$ cat config.mk
export PLATFORM = asap7
export DESIGN_NAME = execute_muldiv_unit
export DESIGN_NICKNAME = d
export VERILOG_FILES = /design/src/rtl/execute_muldiv_unit.sv
export SDC_FILE = /design/constraint.sdc
export NUM_CORES = 1
export LEC_CHECK = 0
export ABC_CLOCK_PERIOD_IN_PS = 1230
export BUFFER_PORTS_ARGS = -buffer_cell BUFx2_ASAP7_75t_R
export CAP_MARGIN = 20
export CORE_ASPECT_RATIO = 1.5
export CORE_MARGIN = 0.75
export CORE_UTILIZATION = 38
export CORNER = TC
export DETAILED_ROUTE_END_ITERATION = 16
export SKIP_CTS_REPAIR_TIMING = 1
export SLEW_MARGIN = 15
export SYNTH_ARGS = -nofsm -noshare
export SYNTH_HDL_FRONTEND = slang
export SYNTH_SLANG_ARGS = --single-unit
$ cat constraint.sdc
# times in ps, capacitances in fF
create_clock -name clk -period 1230 [get_ports clk]
set_input_delay 307.5 -clock clk [delete_from_list [all_inputs] [get_ports clk]]
set_output_delay 307.5 -clock clk [all_outputs]
set_load 0.5 [all_outputs]
$ cat src/rtl/execute_muldiv_unit.sv
`default_nettype none
// ============================================================================
// Module      : execute_muldiv_unit
// Description : Iterative RV32M/RV64M multiply/divide engine for the execute
//               phase. Shift-add multiply and restoring divide retire
//               RADIX_BITS bits per CALC cycle. Execute is stalled until the
//               result is ready, then the result and its rd are registered
//               for the memory-access stage.
//               Optional macro MULDIV_EARLY_OUT_EN: trivial operations
//               (divide by zero, signed overflow, unsigned divide by one,
//               MUL/MULHU with a zero operand) skip the CALC phase.
// Revision    : 1.0 - initial release
// ============================================================================
module execute_muldiv_unit #(
   parameter int XLEN       = 32,
   parameter int RADIX_BITS = 1
) (
   input  logic            clk,
   input  logic            rst_n,
   input  logic            phase_execute,
   input  logic            muldiv_req,
   input  logic [2:0]      funct3,
   input  logic [XLEN-1:0] rs1data_de,
   input  logic [XLEN-1:0] rs2data_de,
   input  logic [4:0]      rdsel_de,
   input  logic            flush,
   output logic            stall_execute,
   output logic            muldiv_valid_em,
   output logic [XLEN-1:0] muldiv_out_em,
   output logic [4:0]      rdsel_em
);

   localparam int ITER  = XLEN / RADIX_BITS;
   localparam int CNT_W = $clog2(ITER);
   localparam logic [CNT_W-1:0] CNT_LAST = CNT_W'(ITER - 1);

   typedef enum logic [2:0] {
      IDLE = 3'd0,
      PREP = 3'd1,
      CALC = 3'd2,
      FIX  = 3'd3,
      DONE = 3'd4
   } state_t;

   state_t state, state_nx;

   // Latched request
   logic [2:0]      op;
   logic [XLEN-1:0] opa, opb;
   logic [4:0]      rd;

   // Working registers: hi = product high / partial remainder,
   // lo = multiplier then product low / dividend then quotient.
   logic [XLEN-1:0] mag_b;
   logic [XLEN-1:0] hi, lo;
   logic [CNT_W-1:0] cnt;
   logic            neg_q, neg_r;
   logic [XLEN-1:0] result;

   // Operand decode
   logic            accept;
   logic            is_div;
   logic            sign_a, sign_b;
   logic            a_neg, b_neg, b_zero;
   logic [XLEN-1:0] a_mag, b_mag;
   logic            neg_q_nx;

   // PREP load values (bypass values when early-out applies)
   logic            early;
   logic [XLEN-1:0] prep_hi, prep_lo;

   // One CALC step
   logic [XLEN+RADIX_BITS-1:0] addend, psum;
   logic [XLEN-1:0]            mul_hi, mul_lo;
   logic [XLEN:0]              trial;
   logic [XLEN-1:0]            rem_t, quo_t;
   logic [XLEN-1:0]            step_hi, step_lo;

   // Sign correction and result select
   logic [2*XLEN-1:0] prod, prod_s;
   logic [XLEN-1:0]   q_s, r_s, fix_res;

   assign accept = (state == IDLE) & phase_execute & muldiv_req;
   assign is_div = op[2];
   assign sign_a = (op == 3'b001) | (op == 3'b010) | (op == 3'b100) | (op == 3'b110);
   assign sign_b = (op == 3'b001) | (op == 3'b100) | (op == 3'b110);
   assign a_neg  = sign_a & opa[XLEN-1];
   assign b_neg  = sign_b & opb[XLEN-1];
   assign a_mag  = a_neg ? -opa : opa;
   assign b_mag  = b_neg ? -opb : opb;
   assign b_zero = (opb == '0);
   // A zero divisor yields an all-ones quotient regardless of operand signs.
   assign neg_q_nx = is_div ? ((a_neg ^ b_neg) & ~b_zero) : (a_neg ^ b_neg);

`ifdef MULDIV_EARLY_OUT_EN
   logic div_zero, div_ovf, divu_one, mul_zero;
   assign div_zero = is_div & b_zero;
   assign div_ovf  = is_div & ~op[0] & (opa == {1'b1, {(XLEN-1){1'b0}}}) & (opb == '1);
   assign divu_one = is_div & op[0] & (opb == XLEN'(1));
   assign mul_zero = ((op == 3'b000) | (op == 3'b011)) & ((opa == '0) | b_zero);
   assign early    = div_zero | div_ovf | divu_one | mul_zero;
   // Load the final hi/lo pair directly so FIX sees a finished computation.
   assign prep_hi  = (early & div_zero) ? a_mag : '0;
   assign prep_lo  = !early ? a_mag : (div_zero ? '1 : (mul_zero ? '0 : a_mag));
`else
   assign early    = 1'b0;
   assign prep_hi  = '0;
   assign prep_lo  = a_mag;
`endif

   // Combinational CALC step: RADIX_BITS shift-add or restoring-divide bits
   always_comb begin
      addend = '0;
      for (int k = 0; k < RADIX_BITS; k++) begin
         if (lo[k]) addend = addend + ({{RADIX_BITS{1'b0}}, mag_b} << k);
      end
      psum   = {{RADIX_BITS{1'b0}}, hi} + addend;
      mul_hi = psum[XLEN+RADIX_BITS-1:RADIX_BITS];
      mul_lo = {psum[RADIX_BITS-1:0], lo[XLEN-1:RADIX_BITS]};

      trial = '0;
      rem_t = hi;
      quo_t = lo;
      for (int k = 0; k < RADIX_BITS; k++) begin
         trial = {rem_t, quo_t[XLEN-1]};
         quo_t = quo_t << 1;
         if (trial >= {1'b0, mag_b}) begin
            trial    = trial - {1'b0, mag_b};
            quo_t[0] = 1'b1;
         end
         rem_t = trial[XLEN-1:0];
      end

      step_hi = is_div ? rem_t : mul_hi;
      step_lo = is_div ? quo_t : mul_lo;
   end

   // Sign correction of magnitudes and selection of the architectural result
   always_comb begin
      prod   = {hi, lo};
      prod_s = neg_q ? -prod : prod;
      q_s    = neg_q ? -lo : lo;
      r_s    = neg_r ? -hi : hi;
      case (op)
         3'b000:                 fix_res = prod_s[XLEN-1:0];
         3'b001, 3'b010, 3'b011: fix_res = prod_s[2*XLEN-1:XLEN];
         3'b100, 3'b101:         fix_res = q_s;
         default:                fix_res = r_s;
      endcase
   end

   // State register
   always_ff @(posedge clk or posedge rst_n) begin
      if (rst_n) state <= IDLE;
      else       state <= state_nx;
   end

   // Next-state logic and execute stall; flush aborts any active operation
   always_comb begin
      state_nx      = state;
      stall_execute = 1'b0;
      case (state)
         IDLE: begin
            stall_execute = phase_execute & muldiv_req;
            if (accept && !flush) state_nx = PREP;
         end
         PREP: begin
            stall_execute = 1'b1;
            if (flush)      state_nx = IDLE;
            else if (early) state_nx = FIX;
            else            state_nx = CALC;
         end
         CALC: begin
            stall_execute = 1'b1;
            if (flush)              state_nx = IDLE;
            else if (cnt == '0)     state_nx = FIX;
         end
         FIX: begin
            stall_execute = 1'b1;
            state_nx      = flush ? IDLE : DONE;
         end
         DONE:    state_nx = IDLE;
         default: state_nx = IDLE;
      endcase
   end

   // Datapath: latch request, prepare magnitudes, iterate, fix up, publish
   always_ff @(posedge clk or posedge rst_n) begin
      if (rst_n) begin
         op              <= '0;
         opa             <= '0;
         opb             <= '0;
         rd              <= '0;
         mag_b           <= '0;
         hi              <= '0;
         lo              <= '0;
         cnt             <= '0;
         neg_q           <= 1'b0;
         neg_r           <= 1'b0;
         result          <= '0;
         muldiv_out_em   <= '0;
         rdsel_em        <= '0;
         muldiv_valid_em <= 1'b0;
      end else begin
         case (state)
            IDLE: begin
               if (accept && !flush) begin
                  op  <= funct3;
                  opa <= rs1data_de;
                  opb <= rs2data_de;
                  rd  <= rdsel_de;
               end
            end
            PREP: begin
               mag_b <= b_mag;
               hi    <= prep_hi;
               lo    <= prep_lo;
               neg_q <= neg_q_nx;
               neg_r <= a_neg;
               cnt   <= CNT_LAST;
            end
            CALC: begin
               hi  <= step_hi;
               lo  <= step_lo;
               cnt <= cnt - CNT_W'(1);
            end
            FIX: result <= fix_res;
            DONE: begin
               if (!flush) begin
                  muldiv_out_em <= result;
                  rdsel_em      <= rd;
               end
            end
            default: ;
         endcase
         muldiv_valid_em <= (state == DONE) && !flush;
      end
   end

endmodule
`default_nettype wire

$ cat asap7_excerpts/config.mk
# From asap7/config.mk (excerpt)
# A value set with ?= is a default, which the design's own settings replace.
export DONT_USE_CELLS          = *x1p*_ASAP7* *xp*_ASAP7*
export DONT_USE_CELLS          += SDF* ICG*
export PLACE_DENSITY ?= 0.60
export MIN_ROUTING_LAYER       ?= M2
export MIN_CLK_ROUTING_LAYER   ?= M4
export MAX_ROUTING_LAYER       ?= M7
$ cat asap7_excerpts/tech.lef
# From asap7/lef/asap7_tech_1x_201209.lef (excerpt)
LAYER M1
  TYPE ROUTING ;
  DIRECTION VERTICAL ;
  PITCH 0.036 ;
  WIDTH 0.018 ;
END M1
LAYER M2
  TYPE ROUTING ;
  DIRECTION HORIZONTAL ;
  WIDTH 0.018 ;
  PITCH 0.045 0.036 ;
END M2
LAYER M3
  TYPE ROUTING ;
  DIRECTION VERTICAL ;
  PITCH 0.036 ;
  WIDTH 0.018 ;
END M3
LAYER M4
  TYPE ROUTING ;
  DIRECTION HORIZONTAL ;
  PITCH 0.048 ;
  WIDTH 0.024 ;
END M4
LAYER M5
  TYPE ROUTING ;
  DIRECTION VERTICAL ;
  PITCH 0.048 ;
  WIDTH 0.024 ;
END M5
LAYER M6
  TYPE ROUTING ;
  DIRECTION HORIZONTAL ;
  PITCH 0.064 ;
  WIDTH 0.032 ;
END M6
LAYER M7
  TYPE ROUTING ;
  DIRECTION VERTICAL ;
  PITCH 0.064 ;
  WIDTH 0.032 ;
  TYPE ROUTING ;
  DIRECTION VERTICAL ;
END M7
# From asap7/lef/asap7sc7p5t_28_R_1x_220121a.lef (excerpt)
SITE asap7sc7p5t
  CLASS CORE ;
  SIZE 0.054 BY 0.270 ;
END asap7sc7p5t
$ cat asap7_excerpts/setRC.tcl
# From asap7/setRC.tcl (excerpt)
# kohm/um and fF/um, for estimates until the routed wires are extracted.
set_layer_rc -layer M2 -resistance 4.62311E-02 -capacitance 1.84542E-01
set_layer_rc -layer M3 -resistance 3.63251E-02 -capacitance 1.53955E-01
set_layer_rc -layer M4 -resistance 2.03083E-02 -capacitance 1.89434E-01
set_layer_rc -layer M5 -resistance 1.93005E-02 -capacitance 1.71593E-01
set_layer_rc -layer M6 -resistance 1.18619E-02 -capacitance 1.76146E-01
set_layer_rc -layer M7 -resistance 1.25311E-02 -capacitance 1.47030E-01
set_wire_rc -signal -resistance 3.23151E-02 -capacitance 1.73323E-01
set_wire_rc -clock -resistance 5.13971E-02 -capacitance 1.44549E-01
$ cat asap7_excerpts/cells.lib
/* An excerpt, not the whole library; the values are those that the flow read. It holds, for a
   selection of cell families, the type with the most instances after synthesis of the first run.
   Some cells of the worst setup path after layout of the first run are included. Delay tables are
   given for some arcs of that path. All files have the units and conditions of the first. Other
   cells, attributes and tables are omitted. */
/* asap7/lib/NLDM/asap7sc7p5t_AO_RVT_TT_nldm_211120.lib.gz */
library (asap7sc7p5t_AO_RVT_TT_nldm_211120) {
  delay_model : table_lookup;
  capacitive_load_unit (1,ff);
  leakage_power_unit : "1pW";
  time_unit : "1ps";
  voltage_unit : "1V";
  input_threshold_pct_fall : 50;
  input_threshold_pct_rise : 50;
  nom_temperature : 25;
  nom_voltage : 0.7;
  output_threshold_pct_fall : 50;
  output_threshold_pct_rise : 50;
  slew_lower_threshold_pct_fall : 10;
  slew_lower_threshold_pct_rise : 10;
  slew_upper_threshold_pct_fall : 90;
  slew_upper_threshold_pct_rise : 90;
  operating_conditions (PVT_0P7V_25C) {
    process : 1;
    temperature : 25;
    voltage : 0.7;
  }
  lu_table_template (delay_template_7x7_x1) {
    variable_1 : input_net_transition;
    variable_2 : total_output_net_capacitance;
  }
  cell (AO21x1_ASAP7_75t_R) {
    area : 0.08748;
    leakage_power () {
      value : 121.333;
    }
    pin (Y) {
      direction : output;
      function : "(A1 * A2) + (B)";
      max_capacitance : 46.08;
      timing () {
        related_pin : "A1";
        timing_sense : positive_unate;
        timing_type : combinational;
        cell_fall (delay_template_7x7_x1) {
          index_1 ("5, 10, 20, 40, 80, 160, 320");
          index_2 ("0.72, 1.44, 2.88, 5.76, 11.52, 23.04, 46.08");
          values ( \
            "19.7031, 22.7409, 27.9998, 37.6705, 56.4655, 93.8288, 168.438", \
            "21.1685, 24.2102, 29.479, 39.152, 57.9507, 95.3155, 169.927", \
            "24.4273, 27.4572, 32.7291, 42.4191, 61.2048, 98.5724, 173.187", \
            "29.9196, 33.0527, 38.3962, 48.1216, 66.9248, 104.294, 178.916", \
            "37.4254, 40.6912, 46.1233, 55.9614, 74.99, 112.415, 187.007", \
            "47.9508, 51.4268, 57.055, 66.9553, 86.0345, 123.617, 198.318", \
            "62.997, 66.9094, 72.9047, 83.1086, 101.932, 139.464, 214.216" \
          );
        }
      }
    }
    pin (A1) {
      direction : input;
      capacitance : 0.556025;
    }
    pin (A2) {
      direction : input;
      capacitance : 0.57002;
    }
    pin (B) {
      direction : input;
      capacitance : 0.570737;
    }
  }
}
/* asap7/lib/NLDM/asap7sc7p5t_OA_RVT_TT_nldm_211120.lib.gz */
library (asap7sc7p5t_OA_RVT_TT_nldm_211120) {
  cell (OA21x2_ASAP7_75t_R) {
    area : 0.10206;
    leakage_power () {
      value : 177.822;
    }
    pin (Y) {
      direction : output;
      function : "(A1 * B) + (A2 * B)";
      max_capacitance : 92.16;
    }
    pin (A1) {
      direction : input;
      capacitance : 0.554684;
    }
    pin (A2) {
      direction : input;
      capacitance : 0.584891;
    }
    pin (B) {
      direction : input;
      capacitance : 0.572654;
    }
  }
}
/* asap7/lib/NLDM/asap7sc7p5t_SEQ_RVT_TT_nldm_220123.lib */
library (asap7sc7p5t_SEQ_RVT_TT_nldm_220123) {
  cell (DFFASRHQNx1_ASAP7_75t_R) {
    area : 0.37908;
    leakage_power () {
      value : 288.555;
    }
    pin (QN) {
      direction : output;
      function : "IQN";
      max_capacitance : 46.08;
    }
    pin (CLK) {
      direction : input;
      capacitance : 0.462899;
    }
    pin (D) {
      direction : input;
      capacitance : 0.561679;
    }
    pin (RESETN) {
      direction : input;
      capacitance : 0.73979;
    }
    pin (SETN) {
      direction : input;
      capacitance : 1.07945;
    }
    ff (IQN,IQNN) {
      clear : "!SETN";
      clocked_on : "CLK";
      next_state : "!D";
      preset : "!RESETN";
    }
  }
}
/* asap7/lib/NLDM/asap7sc7p5t_SIMPLE_RVT_TT_nldm_211120.lib.gz */
library (asap7sc7p5t_SIMPLE_RVT_TT_nldm_211120) {
  lu_table_template (delay_template_7x7_x1) {
    variable_1 : input_net_transition;
    variable_2 : total_output_net_capacitance;
  }
  cell (AND2x2_ASAP7_75t_R) {
    area : 0.08748;
    pin (Y) {
      direction : output;
      function : "(A * B)";
      max_capacitance : 92.16;
      timing () {
        related_pin : "B";
        timing_sense : positive_unate;
        timing_type : combinational;
        cell_fall (delay_template_7x7_x1) {
          index_1 ("5, 10, 20, 40, 80, 160, 320");
          index_2 ("1.44, 2.88, 5.76, 11.52, 23.04, 46.08, 92.16");
          values ( \
            "19.0076, 22.1021, 27.4, 37.0981, 55.9564, 93.4625, 168.359", \
            "20.6979, 23.8095, 29.1045, 38.8141, 57.6798, 95.1968, 170.106", \
            "24.3725, 27.4639, 32.7735, 42.4365, 61.305, 98.8263, 173.737", \
            "30.8326, 34.0313, 39.3245, 49.0644, 67.8802, 105.382, 180.273", \
            "39.9316, 43.3393, 48.9381, 58.8166, 77.7734, 115.191, 190.062", \
            "52.7046, 56.5145, 62.5248, 72.6568, 91.5942, 129.17, 203.843", \
            "70.514, 74.9035, 81.5415, 92.181, 111.274, 148.692, 223.792" \
          );
        }
      }
    }
    pin (A) {
      direction : input;
      capacitance : 0.483326;
    }
    pin (B) {
      direction : input;
      capacitance : 0.526322;
    }
  }
  cell (NAND2x1_ASAP7_75t_R) {
    area : 0.08748;
    leakage_power () {
      value : 91.2355;
    }
    pin (Y) {
      direction : output;
      function : "(!A) + (!B)";
      max_capacitance : 46.08;
    }
    pin (A) {
      direction : input;
      capacitance : 0.990183;
    }
    pin (B) {
      direction : input;
      capacitance : 0.990331;
    }
  }
  cell (XNOR2x2_ASAP7_75t_R) {
    area : 0.16038;
    leakage_power () {
      value : 236.537;
    }
    pin (Y) {
      direction : output;
      function : "(A * B) + (!A * !B)";
      max_capacitance : 92.16;
    }
    pin (A) {
      direction : input;
      capacitance : 0.972655;
    }
    pin (B) {
      direction : input;
      capacitance : 0.940348;
    }
  }
}
# Yosys cells after proc, flatten, opt, wreduce, memory -nomap -nowiden
# Index checks and enable logic that the tools add are counted.
# totals
ff_bits,248
latch_bits,0
ramBits,0
romBits,0
output_inout_bits,39
mem_count,0
# classes
n_addsub,8
n_mul,0
div_mod_pow,0
order_cmp,1
eq_ne,12
n_shift,0
n_mux,22
bitwise,14
reduce_logical,14
# ops
cell,count
32-bit 2-to-1 mux,8
32-bit negator,4
32-bit one-hot mux with 2 select lines,2
32-bit one-hot mux with 3 select lines,1
64-bit 2-to-1 mux,1
64-bit negator,1
32-bit by 32-bit adder with 33-bit output,1
33-bit by 32-bit >= comparator with 1-bit output,1
32-bit logical NOT,1
32-bit subtractor,1
3-bit by 2-bit equality test with 1-bit output (second input constant),4
3-bit equality test (second input constant),4
3-bit 2-to-1 mux,4
3-bit one-hot mux with 4 select lines,1
5-bit one-hot mux with 2 select lines,1
1-bit AND,6
3-bit by 1-bit equality test with 1-bit output (second input constant),2
3-bit logical NOT,2
2-bit AND reduction,3
3-bit OR reduction,2
5-bit logical NOT,1
1-bit OR,5
5-bit by 1-bit subtractor with 5-bit output (second input constant),1
3-bit != test (second input constant),1
other kinds (10),13

# Logic depth before layout (Yosys ltp)
# Gate-level depths: netlist of the first run.
# depth
word_depth,8
mapped_depth,17

# Worst setup path before layout of the first run
# No wires, ideal clock.
# synth_timing
path_type,input -> output
from,input muldiv_req
to,output stall_execute
arrival_ps,343.1
required_ps,922.5
setup_slack_ps,579.4
cell_stages,2
path_buffers,0
cell_sequence,AO21x1 > AND2x2
# synth_via
elab_chain_len,2
# synth_rtl
element,line_no,rtl
"start, declared",21,"input logic muldiv_req,"
1-bit AND,164,stall_execute = phase_execute & muldiv_req;
1-bit one-hot mux with 2 select lines,162,case (state)
"end, declared",27,"output logic stall_execute,"
# No other way between the ends.

# Worst setup path after layout of the first run
# Ends and elaborated chain as after synthesis.

# Use of the excerpt's cells after synthesis of the first run
# synth_cell_usage
lib_cell,count,total_area_um2
AO21x1,251,21.957
DFFASRHQNx1,248,94.012
OA21x2,209,21.331
XNOR2x2,205,32.878
NAND2x1,190,16.621
AND2x2,175,15.309
other types (43),1068,107.090
total,2346,309.198

# Slew, load and delay along the final worst setup path of the first run
# Loads are pin plus wire capacitance. Wire resistance can move a delay away from a plain table lookup.
# layout_launch
path_type,input -> output
port_arrival_ps,307.5
# layout_path_arcs
lib_cell,arc,edge_in_out,input_wire_delay_ps,in_slew_ps,fanout,load_fF,arc_delay_ps
BUFx2,A to Y,fall to fall,0.1,0.2,2,1.20,16.3
AO21x1,A1 to Y,fall to fall,0.0,8.7,1,0.74,20.9
AND2x2,B to Y,fall to fall,0.1,10.0,1,0.63,18.9
BUFx2,A to Y,fall to fall,0.0,8.5,1,0.65,18.0
# layout_capture
arrival_ps,381.8
required_ps,922.5
setup_slack_ps,540.7

==> results of run 1 <==
==> cells in the final DEF, fill, tap and decap left out, types with 42 or more instances in the layout <==
| cell type | n |
|---|---|
| NAND2x1 | 190 |
| OR3x1 | 58 |
| XNOR2x2 | 205 |
| NOR2x1 | 88 |
| AO21x1 | 251 |
| AND3x1 | 102 |
| BUFx2 | 118 |
| AOI21x1 | 42 |
| AND2x2 | 175 |
| XOR2x2 | 62 |
| OA21x2 | 209 |
| OR2x2 | 45 |
| TIEHIx1 | 248 |
| DFFASRHQNx1 | 248 |
| AND4x1 | 43 |
| OA211x2 | 54 |
| INVx1 | 132 |
==> registers in the layout, indices dropped and copies added (netlist names) <==
register and flops:
result 32, hi 32, rd 5, rdsel_em 5, state 3, lo 32
muldiv_out_em 32, mag_b 32, opb 32, neg_r 1, muldiv_valid_em 1, opa 32
op 3, neg_q 1, cnt 5
==> layout make-up <==
| type | instances | area, sq um | share of cell area (%) |
|---|---|---|---|
| Clock buffer | 21 | 5.176 | 1.568 |
| Timing Repair Buffer | 137 | 11.01 | 3.334 |
| Multi-Input combinational cell | 1776 | 195.1 | 59.11 |
| Clock inverter | 5 | 0.4520 | 0.1369 |
| Inverter | 135 | 5.978 | 1.811 |
| Sequential cell | 248 | 94.01 | 28.48 |
| Tie cell | 248 | 10.85 | 3.286 |
| Tap cell | 258 | 7.523 | 2.279 |
==> layer usage <==
layer / track usage (%) / wire length, microns / vias to the layer above
M7: 0.1669 / 14 / -
M6: 0 / 0 / 4
M5: 2.435 / 266 / 4
M4: 1.267 / 508 / 164
M3: 23.69 / 4309 / 1147
M2: 21.91 / 2827 / 13094
M1: - / - / 8321
==> worst max-delay path, delay by kind of cell <==
kind | cells | cell delay [ps]
and+or+nand+nor | 1 | 19
buffers and inverters | 2 | 34
AOI/OAI and AO/OA | 1 | 21
==> logic make-up after synthesis <==
group / Yosys count
AND/OR/NAND/NOR: 742
AO/OA/AOI/OAI: 735
buffers and inverters: 321
XOR/XNOR: 269
flip-flops: 248
adder cells (fa/ha/maj): 30
other: 1
==> power groups by stage <==
stage	logic, uW	clock network, uW	registers, uW
finish	1210	178	469
global route	1250	187	476
CTS	1200	180	468
detailed placement	1200	0	473
global placement	1190	0	471
floorplan	1170	0	378
==> final timing paths <==
kind / startpoint / to / cells after the start
setup / recovery: muldiv_req / stall_execute / 4
hold / removal: cnt[4]$_DFFE_PP0P_ / cnt[4]$_DFFE_PP0P_ / 1
setup reg to reg: hi[10]$_DFFE_PP0P_ / hi[27]$_DFFE_PP0P_ / 10
hold reg to reg: cnt[4]$_DFFE_PP0P_ / cnt[4]$_DFFE_PP0P_ / 1
max in group asynchronous: rst_n / op[2]$_DFFE_PP0P_ / 4
min in group asynchronous: rst_n / muldiv_out_em[18]$_DFFE_PP0P_ / 2
==> metrics by stage <==
stage	hold WS (ps)	utilization, %
after floorplan	53.39	-
after detailed placement	56.72	39.98
after global routing	58.46	40.73
after global placement	55.40	39.94
after CTS	56.22	40.67
final	57.11	40.73
==> flow_metrics.py, run 1 <==
metrics = {
    "synthesis": {
        "synth-compound-area-share_pct": 25.89,
        "synth.most_common_cell": "AO21x1",
        "synth_xor_area_share_pct": 13.96,
        "avgSynthCellArea_sq_um": 0.1318,
        "yosysTopAreaCellShare_pct": 30.41,
        "synth-simple-area-share_pct": 21.94,
        "synth_area_sq_um": 309.2,
        "synth_area_leader_cell": "DFFASRHQNx1",
        "synth_common_cells": "AO21x1 (251), DFFASRHQNx1 (248), OA21x2 (209)",
        "ys.flop_type": "DFFASRHQNx1",
        "ys_seq_area_share_pct": 30.41,
        "synthAdderAreaFrac_pct": 1.320,
        "synth_area_leaders": "DFFASRHQNx1 (30%), XNOR2x2 (11%), AO21x1 (7.1%), OA21x2 (6.9%), NAND2x1 (5.4%)",
        "async_flop_share_pct": 100.0,
        "synth_cell_types": 49,
        "yosysWarnings": 1,
        "synth_comb_area_leader": "compound AO/OA/AOI/OAI gates",
        "syn_inst": 2346,
        "synth_seq_cells": 248,
    },
    "detailed_routing": {
        "drc": 0,
        "drtPass1Iterations": 4,
        "totalWireLength_microns": 7928,
        "avgRoutedWirePerCell_microns": 2.803,
        "ant_nets": 0,
        "drtIter0Drc": 567,
        "viasPerCell": 8.039,
        "vias": 22734,
    },
    "clock_tree": {
        "clkLatencyLatePin_ps": 90,
        "cts_made_buffers": 15,
        "cts-htree-levels": 1,
        "cts_buffer_depth": 3,
        "cts_root_buf": "BUFx8",
        "path_clk_slew_ps": 17,
        "cts_tree": "done",
        "cts_sinks": 248,
    },
    "setup_path": {
        "path_max_fanout": 2,
        "reg2reg_slack_ps": 617,
        "cpMostUsedCell": "BUFx2",
        "crit_chain": "BUFx2 > AO21x1 > AND2x2 > BUFx2",
        "slowest_delay_ps": 21,
        "critPathKind": "in2out",
        "slowest_stage": "AO21x1",
        "worst_setup_path_start_kind": "input port",
        "cp.required_ps": 923,
        "cp.arrival_ps": 382,
        "worstSetupEndpointType": "output port",
    },
    "power_and_ir_drop": {
        "p_total_uw": 1856,
        "p_per_area_mw_per_mm2": 5620,
        "p_comb_share_pct": 65.2,
        "power.leakage_uw": 0.2456,
        "p_sw_share_pct": 42.49,
        "p_int_uw": 1067,
        "peakVddDrop_mv": 1.589,
        "p_clk_share_pct": 9.6,
        "p_sw_uw": 788.4,
        "p_seq_share_pct": 25.3,
    },
    "placed_design": {
        "place_area_sq_um": 324.1,
        "place_congestion": 0.6075,
        "dp_cells": 2801,
        "io_buffers": 115,
        "pre_cts_slack_ps": 540.9,
        "dp_hpwl_microns": 5923,
    },
    "floorplanning": {
        "pin_count": 116,
        "rows": 129,
        "initial_core_util_pct": 38.14,
        "die_x_microns": 24.79,
        "fp.coreArea_sq_um": 810.6,
        "die_h_microns": 36.44,
        "dieArea_sq_um": 903.2,
    },
    "global_routing": {
        "grt_max_degree": 137,
        "grt_pass1_vias": 20205,
        "overflow": 0,
        "grt_pass1_wl_microns": 11690,
        "grt_usage_pct": 10.29,
    },
    "sta": {
        "fin_ws_ps": 540.7,
        "worst_pin_slew_ps": 235.6,
        "rsz0062_at_grt": "false",
        "drv_slew": 0,
        "finalSetupViolCount": 0,
        "timing.final.crit_share_pct": 56.04,
        "fin_tns_setup_ps": 0,
        "clock.fmax_mhz": 1451,
        "finClkSkew_ps": 10.16,
        "finalCriticalPeriod_ps": 689.3,
        "hold_violations": 0,
        "maxSlewHeadroom_pct": 26.38,
    },
    "min_path": {
        "min_path_type": "reg2reg",
    },
    "cells_and_area": {
        "drive_above_1_share_pct": 38.72,
        "num-fill-cells": 4105,
        "fin_nets": 2640,
        "syn2layout_area_growth_pct": 6.771,
        "diodes": 0,
        "fin_area_sq_um": 330.1,
        "fin_cells": 2828,
    },
    "run": {
        "drv_cap": 0,
    },
    "outcome": {
        "status": "completed",
    },
}
No activity file was read; power rests on OpenSTA's default activity.
==> inputs of run 2 (changes only) <==
--- a/config.mk
+++ b/config.mk
@@ -5,7 +5,7 @@
 export SDC_FILE = /design/constraint.sdc
 export NUM_CORES = 1
 export LEC_CHECK = 0
-export ABC_CLOCK_PERIOD_IN_PS = 1230
+export ABC_CLOCK_PERIOD_IN_PS = 630
 export BUFFER_PORTS_ARGS = -buffer_cell BUFx2_ASAP7_75t_R
 export CAP_MARGIN = 20
 export CORE_ASPECT_RATIO = 1.5
==> constraint.sdc (replaced) <==
# times in ps, capacitances in fF
create_clock -name clk -period 630 [get_ports clk]
set_input_delay 157.5 -clock clk [delete_from_list [all_inputs] [get_ports clk]]
set_output_delay 157.5 -clock clk [all_outputs]
set_load 0.5 [all_outputs]
==> flow_metrics.py, run 2 (synthesized netlist as in run 1, its figures left out) <==
metrics = {
    "outcome": {
        "status": "completed",
    },
    "min_path": {
        "whs_endpoint": "cnt[4]$_DFFE_PP0P_",
        "holdPathStages": 1,
        "min_from": "cnt[4]$_DFFE_PP0P_",
        "min_path_type": "reg2reg",
    },
    "detailed_routing": {
        "wl_m3_microns": 4347,
        "avgRoutedWirePerCell_microns": 2.797,
        "drc": 0,
        "drtIter0Drc": 589,
        "wl_m2_microns": 2929,
        "ant_nets": 0,
        "totalWireLength_microns": 8034,
        "vias": 22899,
        "m4_length_microns": 508,
        "drtPass1Iterations": 4,
        "viasPerCell": 7.973,
    },
    "global_routing": {
        "grt_pass1_vias": 20283,
        "grt_usage_pct": 10.51,
        "overflow": 0,
        "grt_max_degree": 138,
        "grt_pass1_wl_microns": 11900,
    },
    "sta": {
        "timing.final.crit_share_pct": 84.99,
        "hold_violations": 0,
        "rsz0062_at_grt": "false",
        "clock.fmax_mhz": 1868,
        "finalSetupViolCount": 0,
        "hold_ws_ps": 56.28,
        "worst_pin_slew_ps": 247.7,
        "finalCriticalPeriod_ps": 535.5,
        "fin_tns_setup_ps": 0,
        "drv_slew": 0,
        "maxSlewHeadroom_pct": 22.59,
        "finClkSkew_ps": 10.52,
    },
    "cells_and_area": {
        "final_common_cell": "AO21x1",
        "syn2layout_area_growth_pct": 8.059,
        "num-fill-cells": 4151,
        "fin_nets": 2684,
        "post-route-util_pct": 41.22,
        "fin_area_sq_um": 334.1,
        "diodes": 0,
        "drive_above_1_share_pct": 39.75,
        "final_cell_mix": "AO21x1 (251), DFFASRHQNx1 (248), TIEHIx1 (248)",
    },
    "setup_path": {
        "r2r_end": "result[16]$_DFFE_PP0P_",
        "worst_setup_path_start_kind": "flip-flop",
        "reg2reg_slack_ps": 95,
        "cp.arrival_ps": 615,
        "worstSetupEndpointType": "flip-flop",
        "critPathKind": "reg2reg",
        "cp.required_ps": 709,
        "reg2reg_depth": 10,
        "timing.rr.start": "lo[0]$_DFFE_PP0P_",
        "path_max_fanout": 21,
    },
    "floorplanning": {
        "initial_core_util_pct": 38.14,
        "die_h_microns": 36.44,
        "rows": 129,
        "pin_count": 116,
        "die_x_microns": 24.79,
        "dieArea_sq_um": 903.2,
        "fp.coreArea_sq_um": 810.6,
    },
    "power_and_ir_drop": {
        "peakVddDrop_mv": 3.025,
        "p_per_area_mw_per_mm2": 10980,
        "p_total_uw": 3670,
        "power.leakage_uw": 0.2523,
    },
    "run": {
        "drv_cap": 0,
    },
    "clock_tree": {
        "cts_made_buffers": 15,
        "cts-htree-levels": 1,
        "cts_sinks": 248,
        "cts_tree": "done",
        "cts_root_buf": "BUFx8",
        "clkLatencyLatePin_ps": 91,
        "path_clk_slew_ps": 17,
        "cts_buffer_depth": 3,
    },
    "placed_design": {
        "place_area_sq_um": 328.2,
        "place_congestion": 0.6368,
        "dp_hpwl_microns": 6104,
        "io_buffers": 115,
    },
}
==> run 2: worst max-delay path: stages (launching register included) <==
cell	delay, ps
DFFASRHQNx1	92
AND5x2	54
AND5x2	49
AND4x2	47
AND3x1	54
AND3x2	71
AND3x1	38
NOR2x1	15
XNOR2x1	31
AO222x2	45
OA21x2	25
==> run 2: worst max path at each step <==
stage	cells after the start	slack [ps]	end	from
4_1_cts	10	98	result[16]$_DFFE_PP0P_	lo[0]$_DFFE_PP0P_
6_report	10	95	result[16]$_DFFE_PP0P_	lo[0]$_DFFE_PP0P_
2_1_floorplan	17	56	hi[27]$_DFFE_PP0P_	lo[0]$_DFFE_PP0P_
3_3_place_gp	10	107	result[16]$_DFFE_PP0P_	lo[0]$_DFFE_PP0P_
5_1_grt	10	85	result[16]$_DFFE_PP0P_	lo[0]$_DFFE_PP0P_
3_5_place_dp	10	105	result[16]$_DFFE_PP0P_	lo[0]$_DFFE_PP0P_
==> run 2: metal layers <==
metal	part of all wire [%]	GRT usage [%]
M7	0.025	0
M6	0	0
M5	3.1	2.439
M4	6.3	1.314
M3	54	23.92
M2	36	22.85
==> run 2: where the power goes <==
part / internal, uW / switching (uW) / leakage (uW)
logic: 1340 / 1120 / 0.201
registers: 607 / 264 / 0.0430
clock network: 166 / 175 / 0.00821
==> run 2: area by class of cell <==
type                       count  area [sq um]  area share [%]
timing repair buffer         181         15.09           4.516
multi-input combinational   1776         195.1           58.40
tap                          258         7.523           2.252
sequential                   248         94.01           28.14
clock inverter                 7        0.6269          0.1876
inverter                     135         6.007           1.798
clock buffer                  19         4.870           1.457
tie                          248         10.85           3.247
==> run 2: per-stage QoR <==
stage | setup WS [ps] | std cells
after floorplan | 55.86 | 2593
after global placement | 107.4 | 2845
after detailed placement | 104.7 | 2845
after CTS | 98.10 | 2871
after global routing | 84.76 | 2872
final | 94.53 | 2872
==> inputs of run 3 (changes only) <==
--- a/config.mk
+++ b/config.mk
@@ -5,7 +5,7 @@
 export SDC_FILE = /design/constraint.sdc
 export NUM_CORES = 1
 export LEC_CHECK = 0
-export ABC_CLOCK_PERIOD_IN_PS = 630
+export ABC_CLOCK_PERIOD_IN_PS = 490
 export BUFFER_PORTS_ARGS = -buffer_cell BUFx2_ASAP7_75t_R
 export CAP_MARGIN = 20
 export CORE_ASPECT_RATIO = 1.5
==> constraint.sdc (replaced) <==
# times in ps, capacitances in fF
create_clock -name clk -period 490 [get_ports clk]
set_input_delay 122.5 -clock clk [delete_from_list [all_inputs] [get_ports clk]]
set_output_delay 122.5 -clock clk [all_outputs]
set_load 0.5 [all_outputs]
==> flow_metrics.py, run 3 (synthesized netlist as in run 1, its figures left out) <==
metrics = {
    "global_routing": {
        "grt_pass1_vias": 21370,
        "grt_usage_pct": 11.16,
        "grt_max_degree": 92,
        "overflow": 0,
        "grt_pass1_wl_microns": 12540,
    },
    "clock_tree": {
        "cts_root_buf": "BUFx8",
        "cts_tree": "done",
        "cts-htree-levels": 1,
        "cts_made_buffers": 15,
        "cts_sinks": 248,
        "cts_buffer_depth": 3,
        "path_clk_slew_ps": 20,
        "clkLatencyLatePin_ps": 91,
    },
    "detailed_routing": {
        "drtIter0Drc": 592,
        "vias": 23824,
        "avgRoutedWirePerCell_microns": 2.849,
        "totalWireLength_microns": 8513,
        "ant_nets": 0,
        "viasPerCell": 7.973,
        "drc": 0,
        "drtPass1Iterations": 4,
    },
    "min_path": {
        "min_path_type": "in2async",
    },
    "sta": {
        "finalSetupViolCount": 0,
        "drv_slew": 0,
        "finClkSkew_ps": 9.599,
        "timing.final.crit_share_pct": 98.30,
        "rsz0062_at_grt": "true",
        "hold_violations": 0,
        "maxSlewHeadroom_pct": 34.11,
        "clock.fmax_mhz": 2076,
        "fin_tns_setup_ps": 0,
        "worst_pin_slew_ps": 210.8,
        "finalCriticalPeriod_ps": 481.7,
    },
    "cells_and_area": {
        "syn2layout_area_growth_pct": 11.71,
        "diodes": 0,
        "num-fill-cells": 4085,
        "multiInputGateArea_sq_um": 195.3,
        "final_common_cell": "AO21x1",
        "drive_above_1_share_pct": 42.31,
        "final_cell_mix": "AO21x1 (251), DFFASRHQNx1 (248), TIEHIx1 (248)",
        "post-route-util_pct": 42.61,
        "fin_nets": 2800,
        "fin_cells": 2988,
        "seqCellArea_sq_um": 94.01,
    },
    "power_and_ir_drop": {
        "power.leakage_uw": 0.2705,
        "p_total_uw": 4928,
        "p_per_area_mw_per_mm2": 14270,
        "peakVddDrop_mv": 4.501,
    },
    "setup_path": {
        "cp.required_ps": 570,
        "timing.rr.start": "lo[0]$_DFFE_PP0P_",
        "reg2reg_depth": 11,
        "critPathKind": "reg2reg",
        "worstSetupEndpointType": "flip-flop",
        "worst_setup_path_start_kind": "flip-flop",
        "crit_chain": "BUFx3 > AND5x2 > AND5x2 > AND4x2 > AND3x1 > AND4x1 > AND2x2 > AO21x1 > XNOR2x2 > AO222x2 > OA21x2",
        "slowest_delay_ps": 69,
        "path_max_fanout": 5,
        "cp.arrival_ps": 562,
        "slowest_stage": "DFFASRHQNx1",
        "cpMostUsedCell": "AND5x2",
        "reg2reg_slack_ps": 8,
        "r2r_end": "result[17]$_DFFE_PP0P_",
    },
    "floorplanning": {
        "rows": 129,
        "fp.coreArea_sq_um": 810.6,
        "dieArea_sq_um": 903.2,
        "die_h_microns": 36.44,
        "die_x_microns": 24.79,
        "pin_count": 116,
        "initial_core_util_pct": 38.14,
    },
    "placed_design": {
        "io_buffers": 115,
        "dp_cells": 2960,
        "dp_hpwl_microns": 6630,
        "place_congestion": 0.6439,
    },
    "outcome": {
        "status": "completed",
    },
    "run": {
        "drv_cap": 0,
    },
}
## run 3: cell types whose count changed in the layout (fill, tap and decap cells not counted), sizes merged
| cell | delta |
|---|---|
| BUF | +116 |
## run 3: worst max-delay path: cells and delay by family (launching register included)
family,cells,cell delay [ps]
AND/OR/NAND/NOR,6,251
AO/OA/AOI/OAI,3,89
flip-flops,1,69
XOR/XNOR,1,35
buffers and inverters,1,26
## run 3: how the worst max path moves through the flow
stage	startpoint	to	slack [ps]
2_1_floorplan	lo[0]$_DFFE_PP0P_	hi[27]$_DFFE_PP0P_	-6
3_3_place_gp	mag_b[9]$_DFFE_PP0P_	hi[21]$_DFFE_PP0P_	12
3_5_place_dp	mag_b[10]$_DFFE_PP0P_	hi[21]$_DFFE_PP0P_	8
4_1_cts	mag_b[10]$_DFFE_PP0P_	hi[21]$_DFFE_PP0P_	2
5_1_grt	lo[0]$_DFFE_PP0P_	result[17]$_DFFE_PP0P_	-2
6_report	lo[0]$_DFFE_PP0P_	result[17]$_DFFE_PP0P_	8
## run 3: area by class of cell
type | instances | area share [%]
multi-input cells | 1776 | 56.53
flip-flops and latches | 248 | 27.22
repair buffers | 297 | 7.509
tie cells | 248 | 3.141
well taps | 258 | 2.178
inverters | 135 | 1.739
clock buffers | 19 | 1.486
clock inverters | 7 | 0.1942
## run 3: stage by stage
stage                     hold WS, ps  area, sq um  worst slack, ps
after global placement          55.87        338.9            12.45
after detailed placement        56.61        338.9            7.803
after floorplan                 53.39        320.8           -6.469
after global routing            35.80        345.4           -1.868
final                           39.23        345.4            8.311
after CTS                       35.82        344.7            1.634
## run 3: metal layers
metal  part of all wire, %  global-route usage [%]  wire length, microns  vias up
M1                       -                       -                     -     8640
M2                      34                   22.77                  2899    13627
M3                      55                   25.71                  4645     1327
M4                     6.7                   1.520                   568      230
M5                     4.7                   3.688                   399        0
M6                       0                       0                     0        0
M7                       0                       0                     0        -
## run 3: power by group
group / leakage, uW / total [uW] / switching [uW] / internal [uW]
registers: 0.0430 / 980 / 201 / 779
clock network: 0.00877 / 457 / 229 / 228
logic: 0.219 / 3490 / 1640 / 1850
